--- src/rtl/rr_sel_arbiter.sv ---
// Round-robin select generator for a 4:1 mux: holds the chosen input under a
// valid/ready handshake, with a watchdog that abandons grants never accepted.
module rr_sel_arbiter #(
    parameter int TIMEOUT = 8,
    parameter int TW      = 4
) (
    input  logic       clk,
    input  logic       rst_n,
    input  logic [3:0] req,
    input  logic       ready,
    output logic [1:0] sel_out,
    output logic [3:0] gnt,
    output logic       valid,
    output logic       tmo,
    output logic [7:0] xfer_cnt
);

    typedef enum logic {
        IDLE = 1'b0,
        BUSY = 1'b1
    } state_t;

    localparam logic [TW-1:0] WAIT_LAST = TW'((TIMEOUT == 0) ? 0 : TIMEOUT - 1);
    localparam bit            WDOG_EN   = (TIMEOUT != 0);

    state_t        state;
    logic [1:0]    ptr;
    logic [TW-1:0] wait_cnt;
    logic [1:0]    pick_idx;
    logic [1:0]    cand;

    // Search downward so the candidate closest to ptr is the last one written.
    always_comb begin
        pick_idx = ptr;
        cand     = ptr;
        for (int k = 3; k >= 0; k--) begin
            cand = ptr + 2'(k);
            if (req[cand]) pick_idx = cand;
        end
    end

    // NOTE: sequential state uses non-blocking assignments so every register
    // samples pre-edge values regardless of statement order.
    always_ff @(posedge clk or negedge rst_n) begin
        if (!rst_n) begin
            state    <= IDLE;
            ptr      <= 2'd0;
            wait_cnt <= '0;
            sel_out  <= 2'd0;
            gnt      <= 4'b0000;
            valid    <= 1'b0;
            tmo      <= 1'b0;
            xfer_cnt <= 8'd0;
        end else begin
            tmo <= 1'b0;
            unique case (state)
                IDLE: begin
                    if (req != 4'b0000) begin
                        sel_out  <= pick_idx;
                        gnt      <= 4'b0001 << pick_idx;
                        valid    <= 1'b1;
                        wait_cnt <= '0;
                        state    <= BUSY;
                    end else begin
                        valid <= 1'b0;
                        gnt   <= 4'b0000;
                    end
                end
                BUSY: begin
                    if (ready) begin
                        xfer_cnt <= xfer_cnt + 8'd1;
                        ptr      <= sel_out + 2'd1;
                        valid    <= 1'b0;
                        gnt      <= 4'b0000;
                        state    <= IDLE;
                    end else if (WDOG_EN && wait_cnt == WAIT_LAST) begin
                        // Skip the stalled channel so the others get a turn.
                        tmo   <= 1'b1;
                        ptr   <= sel_out + 2'd1;
                        valid <= 1'b0;
                        gnt   <= 4'b0000;
                        state <= IDLE;
                    end else begin
                        wait_cnt <= wait_cnt + 1'b1;
                    end
                end
                default: state <= IDLE;
            endcase
        end
    end

endmodule

--- config.mk ---
export PLATFORM = ihp-sg13g2
export DESIGN_NAME = rr_sel_arbiter
export DESIGN_NICKNAME = d
export VERILOG_FILES = /design/src/rtl/rr_sel_arbiter.sv
export SDC_FILE = /design/constraint.sdc
export NUM_CORES = 1
export LEC_CHECK = 0
export BUFFER_PORTS_ARGS = -buffer_cell sg13g2_buf_2
export CAP_MARGIN = 20
export CORE_MARGIN = 17
export CORE_UTILIZATION = 50
export CTS_BUF_LIST = sg13g2_buf_8
export DETAILED_ROUTE_END_ITERATION = 8
export PLACE_DENSITY = 0.87
export SLEW_MARGIN = 20
export SYNTH_ARGS = -nofsm -noshare
export SYNTH_HDL_FRONTEND = slang
export SYNTH_SLANG_ARGS = --single-unit
--- constraint.sdc ---
create_clock -name clk -period 1.2 [get_ports clk]
set_input_delay 0.12 -clock clk [delete_from_list [all_inputs] [get_ports clk]]
set_output_delay 0.12 -clock clk [all_outputs]
set_load 0.005 [all_outputs]
# [Word-level counts from Yosys, hierarchy flattened]
# Cells that the tools add are included.
[word_totals] reg_bits=23 input_bits=7 out_inout_bits=16 wordCells=63
[classes] add_sub_neg=6 order_cmp=4 n_eq_ne=5 shifts=1 n_mux=32 bitwise=1 reduce_logical=6
[ops] cell="$mux 4" count=6
[ops] cell="$pmux 4 s2" count=2
[ops] cell="$lt 2x3->1 const B" count=4
[ops] cell="$mux 1" count=12
[ops] cell="$mux 2" count=6
[ops] cell="$add 8x1->8 const B" count=1
[ops] cell="$bmux 1 s2" count=4
[ops] cell="$ne 2x2->1 const B" count=3
[ops] cell="$reduce_and 2->1" count=3
[ops] cell="$add 2x1->2 const B" count=2
[ops] cell="$add 2x2->2 const B" count=2
[ops] cell="$add 4x1->4 const B" count=1
[ops] cell="$eq 4x3->1 const B" count=1
[ops] cell="$pmux 1 s2" count=2
[ops] cell="$reduce_bool 4->1" count=1
[ops] cell="$shl 1x2->4 const A" count=1
[ops] cell="$ne 3x2->1 const B" count=1
[ops] cell="$reduce_and 3->1" count=1
[ops] cell="$reduce_bool 2->1" count=1
[ops] cell="$not 1->1" count=1

# [Logic depth before layout (Yosys ltp)]
# Gate-level depths: netlist (run 1).
[logic_depth] depth_word=10 mapped_depth=6 ltp_nobuf=5

# [Worst setup path before layout (run 1)]
# Ideal clock, no wire load.
[synth_path] path_kind="register -> register" start="register state" end="register xfer_cnt[7]" setup_time_ps=122 t_arrival_ps=881 t_required_ps=1078 slack_ps=196 stages_incl_launch_ff=7 path_buffers=1 synth_period_minus_slack_ps=1004 path_cell_list="dfrbpq_1 -> buf_8 -> and4_1 -> and3_1 -> and2_2 -> nand3_1 -> xnor2_1"
[synth_via] elab_chain_len=1
[synth_rtl] element="start, declared" line="26" source="state_t state;"
[synth_rtl] element="start signal, assigned" line="46" source="state <= IDLE;"
[synth_rtl] element="start signal, assigned" line="63" source="state <= BUSY;"
[synth_rtl] element="start signal, assigned" line="75" source="state <= IDLE;"
[synth_rtl] element="$reduce_and 2->1 (no source line)"
[synth_rtl] element="end signal, assigned" line="71" source="xfer_cnt <= xfer_cnt + 8'd1;"
[synth_rtl] element="end, declared" line="15" source="output logic [7:0] xfer_cnt"
# No other way between the ends.
# A chain may end at the register's enable or synchronous reset.

# [Worst setup path in the final report (run 1)]
# Same ends and word-level chain as after synthesis.

==> results of run 1 <==
==> metrics by stage <==
stage          hold slack [ns]  power [mW]  setup WS (ns)  utilization (%)  instances
6_report                 0.204        2.76          0.125             61.2        141
5_1_grt                  0.216        2.91         0.0348             61.2        141
4_1_cts                  0.194        2.78          0.119             61.2        141
3_5_place_dp             0.274        2.27          0.132             57.9        135
3_3_place_gp             0.273        2.24          0.176             57.9        135
2_1_floorplan            0.217        2.01          0.196                -        110
==> cell families (layout without fill, tap and decap cells) <==
family	after synthesis	after routing
XOR/XNOR	10	10
flip-flops	23	23
AO/OA/AOI/OAI	27	27
multiplexers	1	1
AND/OR/NAND/NOR	42	42
buffers and inverters	7	38
==> flip-flops by register name, summed over array words and instances (netlist names) <==
register / count
ptr: 2
xfer_cnt: 8
valid: 1
tmo: 1
sel_out: 2
wait_cnt: 4
gnt: 4
state: 1
==> layer usage <==
metal / global-route usage (%) / wire length (um) / up-vias
Metal5: 0 / 0 / -
Metal4: 0 / 83 / 0
Metal3: 8.55 / 1390 / 18
Metal2: 14.0 / 1780 / 393
Metal1: - / - / 460
==> critical path, cell delays in order, from the launching register on <==
cell,delay [ns]
dfrbpq_1,0.23
and4_1,0.22
and3_1,0.16
and2_2,0.13
nand3_1,0.10
xnor2_1,0.11
==> final cells by class <==
cell class / instances / area [um^2] / share of cell area, %
repair buffers: 26 / 229 / 9.90
clock inverters: 1 / 5.44 / 0.236
multi-input cells: 80 / 798 / 34.6
flip-flops and latches: 23 / 1130 / 48.8
inverters: 6 / 32.7 / 1.41
clock buffers: 5 / 118 / 5.11
==> synthesized netlist by cell type (all sizes together) <==
| master | instances |
|---|---|
| dfrbpq | 23 |
| o21ai | 17 |
| nand2 | 10 |
| nor2 | 8 |
| a21oi | 6 |
| inv | 6 |
| xnor2 | 5 |
| xor2 | 5 |
| nand2b | 4 |
| nor2b | 4 |
| and2 | 3 |
| nand3 | 3 |
| a22oi | 2 |
| and3 | 2 |
| nand3b | 2 |
| nor3 | 2 |
| or2 | 2 |
| a21o | 1 |
| a221oi | 1 |
| and4 | 1 |
| buf | 1 |
| mux2 | 1 |
| nor4 | 1 |
==> power by group through the flow <==
| stage | combinational (mW) | clock [mW] | sequential, mW |
|---|---|---|---|
| final | 0.622 | 0.495 | 1.64 |
| after global routing | 0.694 | 0.534 | 1.68 |
| after CTS | 0.626 | 0.508 | 1.65 |
| after detailed placement | 0.623 | 0 | 1.65 |
| after global placement | 0.601 | 0 | 1.64 |
| after floorplan | 0.402 | 0 | 1.61 |
==> path summary, 6_finish.rpt <==
path | end | depth (start not counted) | slack [ns]
min reg2reg | xfer_cnt[7] | 1 | 0.28
max | xfer_cnt[7] | 5 | 0.12
min | xfer_cnt[0] | 3 | 0.20
max reg2reg | xfer_cnt[7] | 5 | 0.12
max in group asynchronous | xfer_cnt[6] | 2 | 0.71
min in group asynchronous | state | 1 | 0.21
==> summary.md, run 1 <==
| Metric | Value |
|---|---|
| Status | complete, no violations |
| Max FO, Critical Path | 6 |
| Die Footprint | 9400 um^2 |
| I/O pins | 23 |
| Post-synth net total | 117 |
| Total Routing Usage GR | under 10% |
| Combinational share of power | about 23% |
| Min-delay src | ready |
| Final Setup Violations | 0 |
| Clock Power Share | 18.0% |
| Cell accounting for the most synthesized area | dfrbpq_1 |
| Internal | between 2 and 2.5 mW |
| Leak pwr | 106 nW |
| Sequential Power Share | 59.5% |
| Placed Instance Area | 2190 um^2 |
| Final critical-path share of the clock period | 89.6% |
| CTS root buf | buf_8 |
| Ant diodes | 0 |
| Largest net degree at the start of global routing | 9 |
| Max cap viols | 0 |
| NetSw | ~680 uW |
| Worst Hold Class | primary input to register |
| Die W | 97.0 um |
| Yosys reg bits | 23 |
| Critical path launch point | state |
| Fraction of layout cells with a size suffix above 1 | 20.6% |
| Reg-to-Reg Start | state |
| Seq/Total Area, Yosys | a little under three fifths |
| Net Sw Frac | 24.6% |
| Area of the core | 3770 um^2 |
| Worst skew pair latency | 0.14 ns |
| Row cnt | 16 |
| Mux contribution to synthesized area | 0.916% |
| Slew Limit Fails | 0 |
| Initial antenna violation count | 0 |
| Yosys top cell area share | 56.9% |
| Fin crit period | about 1.1 ns |
| Synth Instances | 110 |
| Via/cell ratio | 6.18 |
| 1st-iter DRT viols | 84 |
| Synth unique cells | 25 |
| Max H-tree Level | 2 |
| PwrDens | 1190 nW/um^2 |
| Area growth syn-to-layout | 16.6% |
| Drc violations | 0 |
| FMAX | 930 MHz |
| Mapped cell area | a little under 2000 um^2 |
| Main combinational cell family by area after synthesis | simple AND/OR/NAND/NOR gates |
| Number of global-route vias before repair | around 920 |
| RSZ-0062 raised after global routing | false |
| Most frequent cells in the layout | 23 x dfrbpq_1, 22 x buf_2, 17 x o21ai_1 |
| Simple-Gate Fraction of Synth Area | 18.8% |
| Most common cell after layout, fill and taps aside | dfrbpq_1 |
| Startpoint Class | register |
| Wire per inst | 23.0 um |
| Total Routed Length | 3250 um |
| Final GP Congestion | ~0.49 |
| Avg Cell Area, Syn | 18.0 um^2 |
| TritonCTS buffer count | 5 |
| Die Ht | 97.0 um |
| CTS Hold Bufs | 0 |
| Slew headroom | between 80% and 90% |
| TritonCTS clock tree | done |
| Final Instance Area | 2310 um^2 |
| Post-DP HPWL | 2510 um |
| WP data arrival | 1.10 ns |
| Synth area leaders | dfrbpq_1 57%, o21ai_1 7.8%, nand2_1 3.7%, xnor2_1 3.7%, xor2_1 3.7% |
| Max-fanout violation count | 0 |
| Initial DRT Pass Iterations | 4 |
| # fillers | 188 |
| DR vias | 871 |
| Count of final hold-check violations | 0 |
| First-pass GRT wire length | 5490 um |
| Tap cells | 0 |
| Clock buffer depth | 2 |
| Setup TNS | 0 ns |
| Remaining antenna violation count after routing | 0 |
| Peak supply drop | 0.00732 V |
| Worst path required time | 1.22 ns |
| GRT overflow | 0 |
| Fin nets | 149 |
| Post-synthesis xor/xnor area fraction | 7.33% |
| Post-CTS Setup Inserts | 0 |
| Slew @ Worst Pin | between 0.3 and 0.4 ns |
| Post-CTS Resized | 0 |
| CP endpoint kind | register |
| CTS Sinks | 23 |
| Initial Utilization | 52.5% |
| PortBufs | 22 |
| Compound-cell area share of the yosys netlist | 13.3% |
| Final Skew | 0.00241 ns |
| Ys Warns | 1 |
| Clk slew on worst S/H paths | around 0.030 ns |
| Critical path type | register to register |
Power figures use the tool's default switching activity.
==> run 2, diff against run 1 <==
--- a/config.mk
+++ b/config.mk
@@ -13,5 +13,4 @@
 export DETAILED_ROUTE_END_ITERATION = 8
 export PLACE_DENSITY = 0.87
-export SLEW_MARGIN = 20
 export SYNTH_ARGS = -nofsm -noshare
 export SYNTH_HDL_FRONTEND = slang
==> constraint.sdc (replaced) <==
create_clock -name clk -period 1.2 [get_ports clk]
set_input_delay 0.06 -clock clk [delete_from_list [all_inputs] [get_ports clk]]
set_output_delay 0.06 -clock clk [all_outputs]
set_load 0.005 [all_outputs]
==> summary.md, run 2 (synthesis gave the netlist of run 1 again) <==
| Metric | Value |
|---|---|
| Status | complete, no violations |
| Area growth syn-to-layout | 16.6% (unchanged) |
| Row cnt | 16 (unchanged) |
| CTS Hold Bufs | 0 (unchanged) |
| Fraction of layout cells with a size suffix above 1 | 20.6% (unchanged) |
| Worst Reg-to-Reg Cells | 5 (unchanged) |
| FMAX | 931 MHz (+0.12%) |
| Metal2 WL | 1930 um (+8.5%) |
| Leak pwr | 107 nW (+0.37%) |
| Via/cell ratio | 5.94 (-3.8%) |
| Placed Instance Area | 2190 um^2 (unchanged) |
| Startpoint Class | register |
| WP data arrival | 1.10 ns (about the same) |
| Total Routed Length | 3340 um (+2.7%) |
| CTS Sinks | 23 (unchanged) |
| Final GP Congestion | 0.495 (about the same) |
| FF-to-FF End | xfer_cnt[7] |
| Post-CTS Setup Inserts | 0 (unchanged) |
| Final Skew | 0.00271 ns (+0.000301 ns) |
| Count of final hold-check violations | 0 (unchanged) |
| Initial Utilization | 52.5% (unchanged) |
| Worst Hold Class | primary input to asynchronous set/reset pin |
| Most flop-heavy register | xfer_cnt |
| Clock Power Share | 17.8% (-0.2 points) |
| PortBufs | 22 (unchanged) |
| Metal4 routed WL | 69 um (-17%) |
| Max cap viols | 0 (unchanged) |
| Number of global-route vias before repair | 889 (-2.8%) |
| TritonCTS buffer count | 5 (unchanged) |
| Worst path required time | 1.22 ns (about the same) |
| Max-fanout violation count | 0 (unchanged) |
| Most frequent cells in the layout | 23 x dfrbpq_1, 22 x buf_2, 17 x o21ai_1 |
| Critical path type | register to register |
| First-pass GRT wire length | 5490 um (unchanged) |
| Finished Core Util | 61.2% (unchanged) |
| Initial antenna violation count | 0 (unchanged) |
| R2R setup slack | 0.13 ns (about the same) |
| Final Setup Violations | 0 (unchanged) |
| Area of the core | 3770 um^2 (unchanged) |
| Max FO, Critical Path | 7 (+1) |
| Largest register FFs | 8 (unchanged) |
| Fin nets | 149 (unchanged) |
| Most common cell after layout, fill and taps aside | dfrbpq_1 |
| Post-DP HPWL | 2600 um (+3.3%) |
| Drc violations | 0 (unchanged) |
| CP endpoint kind | register |
| Remaining antenna violation count after routing | 0 (unchanged) |
| Largest net degree at the start of global routing | 9 (unchanged) |
| Die Footprint | 9400 um^2 (unchanged) |
| Max H-tree Level | 2 (unchanged) |
| Die W | 97.0 um (unchanged) |
| PwrDens | 1190 nW/um^2 (about the same) |
| CTS root buf | buf_8 |
| NetSw | 679 uW (+0.15%) |
| Die Ht | 97.0 um (unchanged) |
| Tap cells | 0 (unchanged) |
| Slew @ Worst Pin | 0.282 ns (-0.0515 ns) |
| Total Routing Usage GR | 5.61% (+0.15 points) |
| Final Instance Area | 2310 um^2 (unchanged) |
| Setup TNS | 0 ns (unchanged) |
| Sequential Power Share | 59.7% (+0.2 points) |
| Internal | 2.08 mW (about the same) |
| RSZ-0062 raised after global routing | false |
| Clk slew on worst S/H paths | 0.03 ns (about the same) |
| Combinational share of power | 22.4% (about the same) |
| Worst skew pair latency | 0.14 ns (about the same) |
| Slew headroom | 88.7% (+2.1 points) |
| Reg-to-Reg Start | state |
| Wire per inst | 23.7 um (+2.7%) |
| 1st-iter DRT viols | 50 (-40%) |
| Clock buffer depth | 2 (unchanged) |
| I/O pins | 23 (unchanged) |
| Peak supply drop | 0.00699 V (-4.5%) |
| Initial DRT Pass Iterations | 4 (unchanged) |
| DR vias | 838 (-3.8%) |
| Post-CTS Resized | 0 (unchanged) |
| Top flop regs | xfer_cnt: 8 flops, gnt: 4 flops, wait_cnt: 4 flops |
| GRT overflow | 0 (unchanged) |
| Final critical-path share of the clock period | 89.5% (-0.11 points) |
| Ant diodes | 0 (unchanged) |
| TritonCTS clock tree | done |
| Slew Limit Fails | 0 (unchanged) |
| Metal3 wire len | 1340 um (-3.7%) |
| Net Sw Frac | 24.6% (+0.030 points) |
| Fin crit period | 1.07 ns (-0.00130 ns) |
[run 2: cell counts in the layout (fill, tap and decap cells not counted)]
No cell type changed its count.
[run 2: per-layer routing]
| metal | part of all wire (%) | GRT usage [%] | up-vias |
|---|---|---|---|
| Metal4 | 2.1 | 0 | 0 |
| Metal1 | - | - | 454 |
| Metal2 | 58 | 15.3 | 369 |
| Metal5 | 0 | 0 | - |
| Metal3 | 40 | 8.12 | 15 |
[run 2: critical path: stages, from the launching register on]
cell and delay [ns]:
dfrbpq_1 0.24, and4_1 0.23, and3_1 0.16, and2_2 0.13, nand3_1 0.10, xnor2_1 0.10
[run 2: worst max path at each step]
stage | from | cells past startpoint | end
detailed placement | state | 5 | xfer_cnt[7]
global placement | state | 5 | xfer_cnt[7]
CTS | state | 5 | xfer_cnt[7]
finish | state | 5 | xfer_cnt[7]
floorplan | state | 6 | xfer_cnt[7]
global route | state | 5 | xfer_cnt[7]
[run 2: area by class of cell]
cell class	count	area [um^2]
multi-input cells	80	798
fillers	186	1460
inverters	6	32.7
clock buffers	5	118
repair buffers	26	229
flip-flops and latches	23	1130
clock inverters	1	5.44
[run 2: power groups by stage]
stage	logic (mW)	clock network [mW]	registers (mW)
after floorplan	0.402	0	1.61
after global placement	0.597	0	1.64
after detailed placement	0.624	0	1.66
after CTS	0.626	0.503	1.65
after global routing	0.700	0.537	1.68
final	0.619	0.492	1.65
[run 2: metrics by stage]
step | hold WS (ns) | setup slack, ns | power, mW | cells
floorplan | 0.157 | 0.196 | 2.01 | 110
global placement | 0.271 | 0.187 | 2.24 | 135
detailed placement | 0.275 | 0.139 | 2.28 | 135
CTS | 0.144 | 0.129 | 2.78 | 141
global route | 0.152 | 0.0354 | 2.92 | 141
finish | 0.150 | 0.126 | 2.76 | 141
==> run 3, diff against run 2 <==
Settings changed: CELL_PAD_IN_SITES_DETAIL_PLACEMENT set to 2, CELL_PAD_IN_SITES_GLOBAL_PLACEMENT set to 2, CORE_UTILIZATION 50 to 37, PLACE_DENSITY 0.87 to 0.93.
==> summary.md, run 3 (synthesis gave the netlist of run 1 again) <==
| Metric | Value |
|---|---|
| Area of the core | 4930 um^2 (+31%) |
| Tap cells | 0 (unchanged) |
| Largest register FFs | 8 (unchanged) |
| Die Ht | 107 um (+11%) |
| Setup TNS | 0 ns (unchanged) |
| Die Footprint | 11500 um^2 (+22%) |
| Die W | 107 um (+11%) |
| FMAX | 926 MHz (-0.52%) |
| Max H-tree Level | 2 (unchanged) |
| Max-fanout violation count | 0 (unchanged) |
| Metal2 WL | 2270 um (+18%) |
| Peak supply drop | 0.00658 V (-5.8%) |
| TritonCTS clock tree | done |
| CTS root buf | buf_8 |
| Slew headroom | 87.6% (-1.2 points) |
| Tot Pwr | 2.81 mW (+1.7%) |
| Startpoint Class | register |
| Initial antenna violation count | 0 (unchanged) |
| Initial DRT Pass Iterations | 4 (unchanged) |
| Post-CTS Resized | 0 (unchanged) |
| Metal3 wire len | 1680 um (+25%) |
| Post-CTS Setup Inserts | 0 (unchanged) |
| Fraction of layout cells with a size suffix above 1 | 20.6% (unchanged) |
| Placed Instance Area | 2190 um^2 (unchanged) |
| Count of final hold-check violations | 0 (unchanged) |
| Most flop-heavy register | xfer_cnt |
| Placed cell count | 135 (unchanged) |
| Ant diodes | 0 (unchanged) |
| Fin cells | 141 (unchanged) |
| Final Instance Area | 2310 um^2 (unchanged) |
| CTS Hold Bufs | 0 (unchanged) |
| First-pass GRT wire length | 6450 um (+17%) |
| Most frequent cells in the layout | 23 x dfrbpq_1, 22 x buf_2, 17 x o21ai_1 |
| PortBufs | 22 (unchanged) |
| Remaining antenna violation count after routing | 0 (unchanged) |
| Worst path required time | 1.22 ns (about the same) |
| Setup ws final | 0.120 ns (-0.00560 ns) |
| Area growth syn-to-layout | 16.6% (unchanged) |
| CTS Sinks | 23 (unchanged) |
| Status | complete, no violations |
| Post-DP HPWL | 3130 um (+20%) |
| DP Worst Slack | 0.137 ns (-0.00159 ns) |
| Largest net degree at the start of global routing | 9 (unchanged) |
| Critical path type | register to register |
| Final critical-path share of the clock period | 90.0% (+0.47 points) |
| I/O pins | 23 (unchanged) |
| TritonCTS buffer count | 5 (unchanged) |
| Final Skew | 0.00244 ns (-0.000272 ns) |
| Total Routing Usage GR | 5.34% (-0.27 points) |
| Final Setup Violations | 0 (unchanged) |
| Worst Hold Class | primary input to register |
| DR vias | 886 (+5.7%) |
| GRT overflow | 0 (unchanged) |
| Wire per inst | 28.4 um (+20%) |
| Slew Limit Fails | 0 (unchanged) |
| Max cap viols | 0 (unchanged) |
| Top flop regs | xfer_cnt: 8 flops, gnt: 4 flops, wait_cnt: 4 flops |
| PwrDens | 1210 nW/um^2 (+1.7%) |
| Final GP Congestion | 0.508 (+2.8%) |
| 1st-iter DRT viols | 58 (+16%) |
| Leak pwr | 171 nW (+60%) |
| Clock buffer depth | 2 (unchanged) |
| Worst skew pair latency | 0.14 ns (about the same) |
| WP data arrival | 1.10 ns (about the same) |
| CP endpoint kind | register |
| Fin crit period | 1.08 ns (+0.00560 ns) |
| Drc violations | 0 (unchanged) |
| Most common cell after layout, fill and taps aside | dfrbpq_1 |
| Row cnt | 18 (+2) |
| Via/cell ratio | 6.28 (+5.7%) |
| Total Routed Length | 4000 um (+20%) |
| Initial Utilization | 40.2% (-12 points) |
| RSZ-0062 raised after global routing | false |
| Fin nets | 149 (unchanged) |
| Metal4 routed WL | 52 um (-25%) |
| Max FO, Critical Path | 6 (-1) |
| Slew @ Worst Pin | 0.312 ns (+0.0294 ns) |
| Number of global-route vias before repair | 980 (+10%) |
| Clk slew on worst S/H paths | 0.03 ns (about the same) |
-- run 3: worst paths after layout --
path | from | endpoint | slack [ns] | cells after the start
hold reg to reg | gnt[0] | gnt[0] | 0.28 | 2
hold / removal | ready | xfer_cnt[1] | 0.15 | 3
setup reg to reg | state | xfer_cnt[7] | 0.12 | 5
setup / recovery | state | xfer_cnt[7] | 0.12 | 5
max in group asynchronous | rst_n | gnt[0] | 0.75 | 2
min in group asynchronous | rst_n | sel_out[1] | 0.16 | 1
-- run 3: worst max-delay path, cell delays in order (launching register included) --
cell and delay [ns]:
dfrbpq_1 0.24, and4_1 0.23, and3_1 0.16, and2_2 0.13, nand3_1 0.10, xnor2_1 0.11
-- run 3: per-layer routing --
layer	global-route usage (%)	part of all wire, %
Metal3	7.62	42
Metal5	0	0
Metal2	14.6	57
Metal4	0	1.3
-- run 3: metrics by stage --
stage          hold WS (ns)  utilization (%)
4_1_cts               0.142             46.8
6_report              0.150             46.8
2_1_floorplan         0.157                -
3_5_place_dp          0.279             44.3
5_1_grt               0.153             46.8
3_3_place_gp          0.274             44.3
-- run 3: power by group --
group / switching [mW] / total [mW] / internal, mW
Combinational: 0.333 / 0.645 / 0.312
Sequential: 0.201 / 1.66 / 1.46
Clock: 0.191 / 0.501 / 0.310
-- run 3: cell type report --
cell class | instances | area [um^2]
Fill cell | 323 | 2620
Clock buffer | 5 | 118
Clock inverter | 1 | 5.44
Inverter | 6 | 32.7
Multi-Input combinational cell | 80 | 798
Sequential cell | 23 | 1130
Timing Repair Buffer | 26 | 229
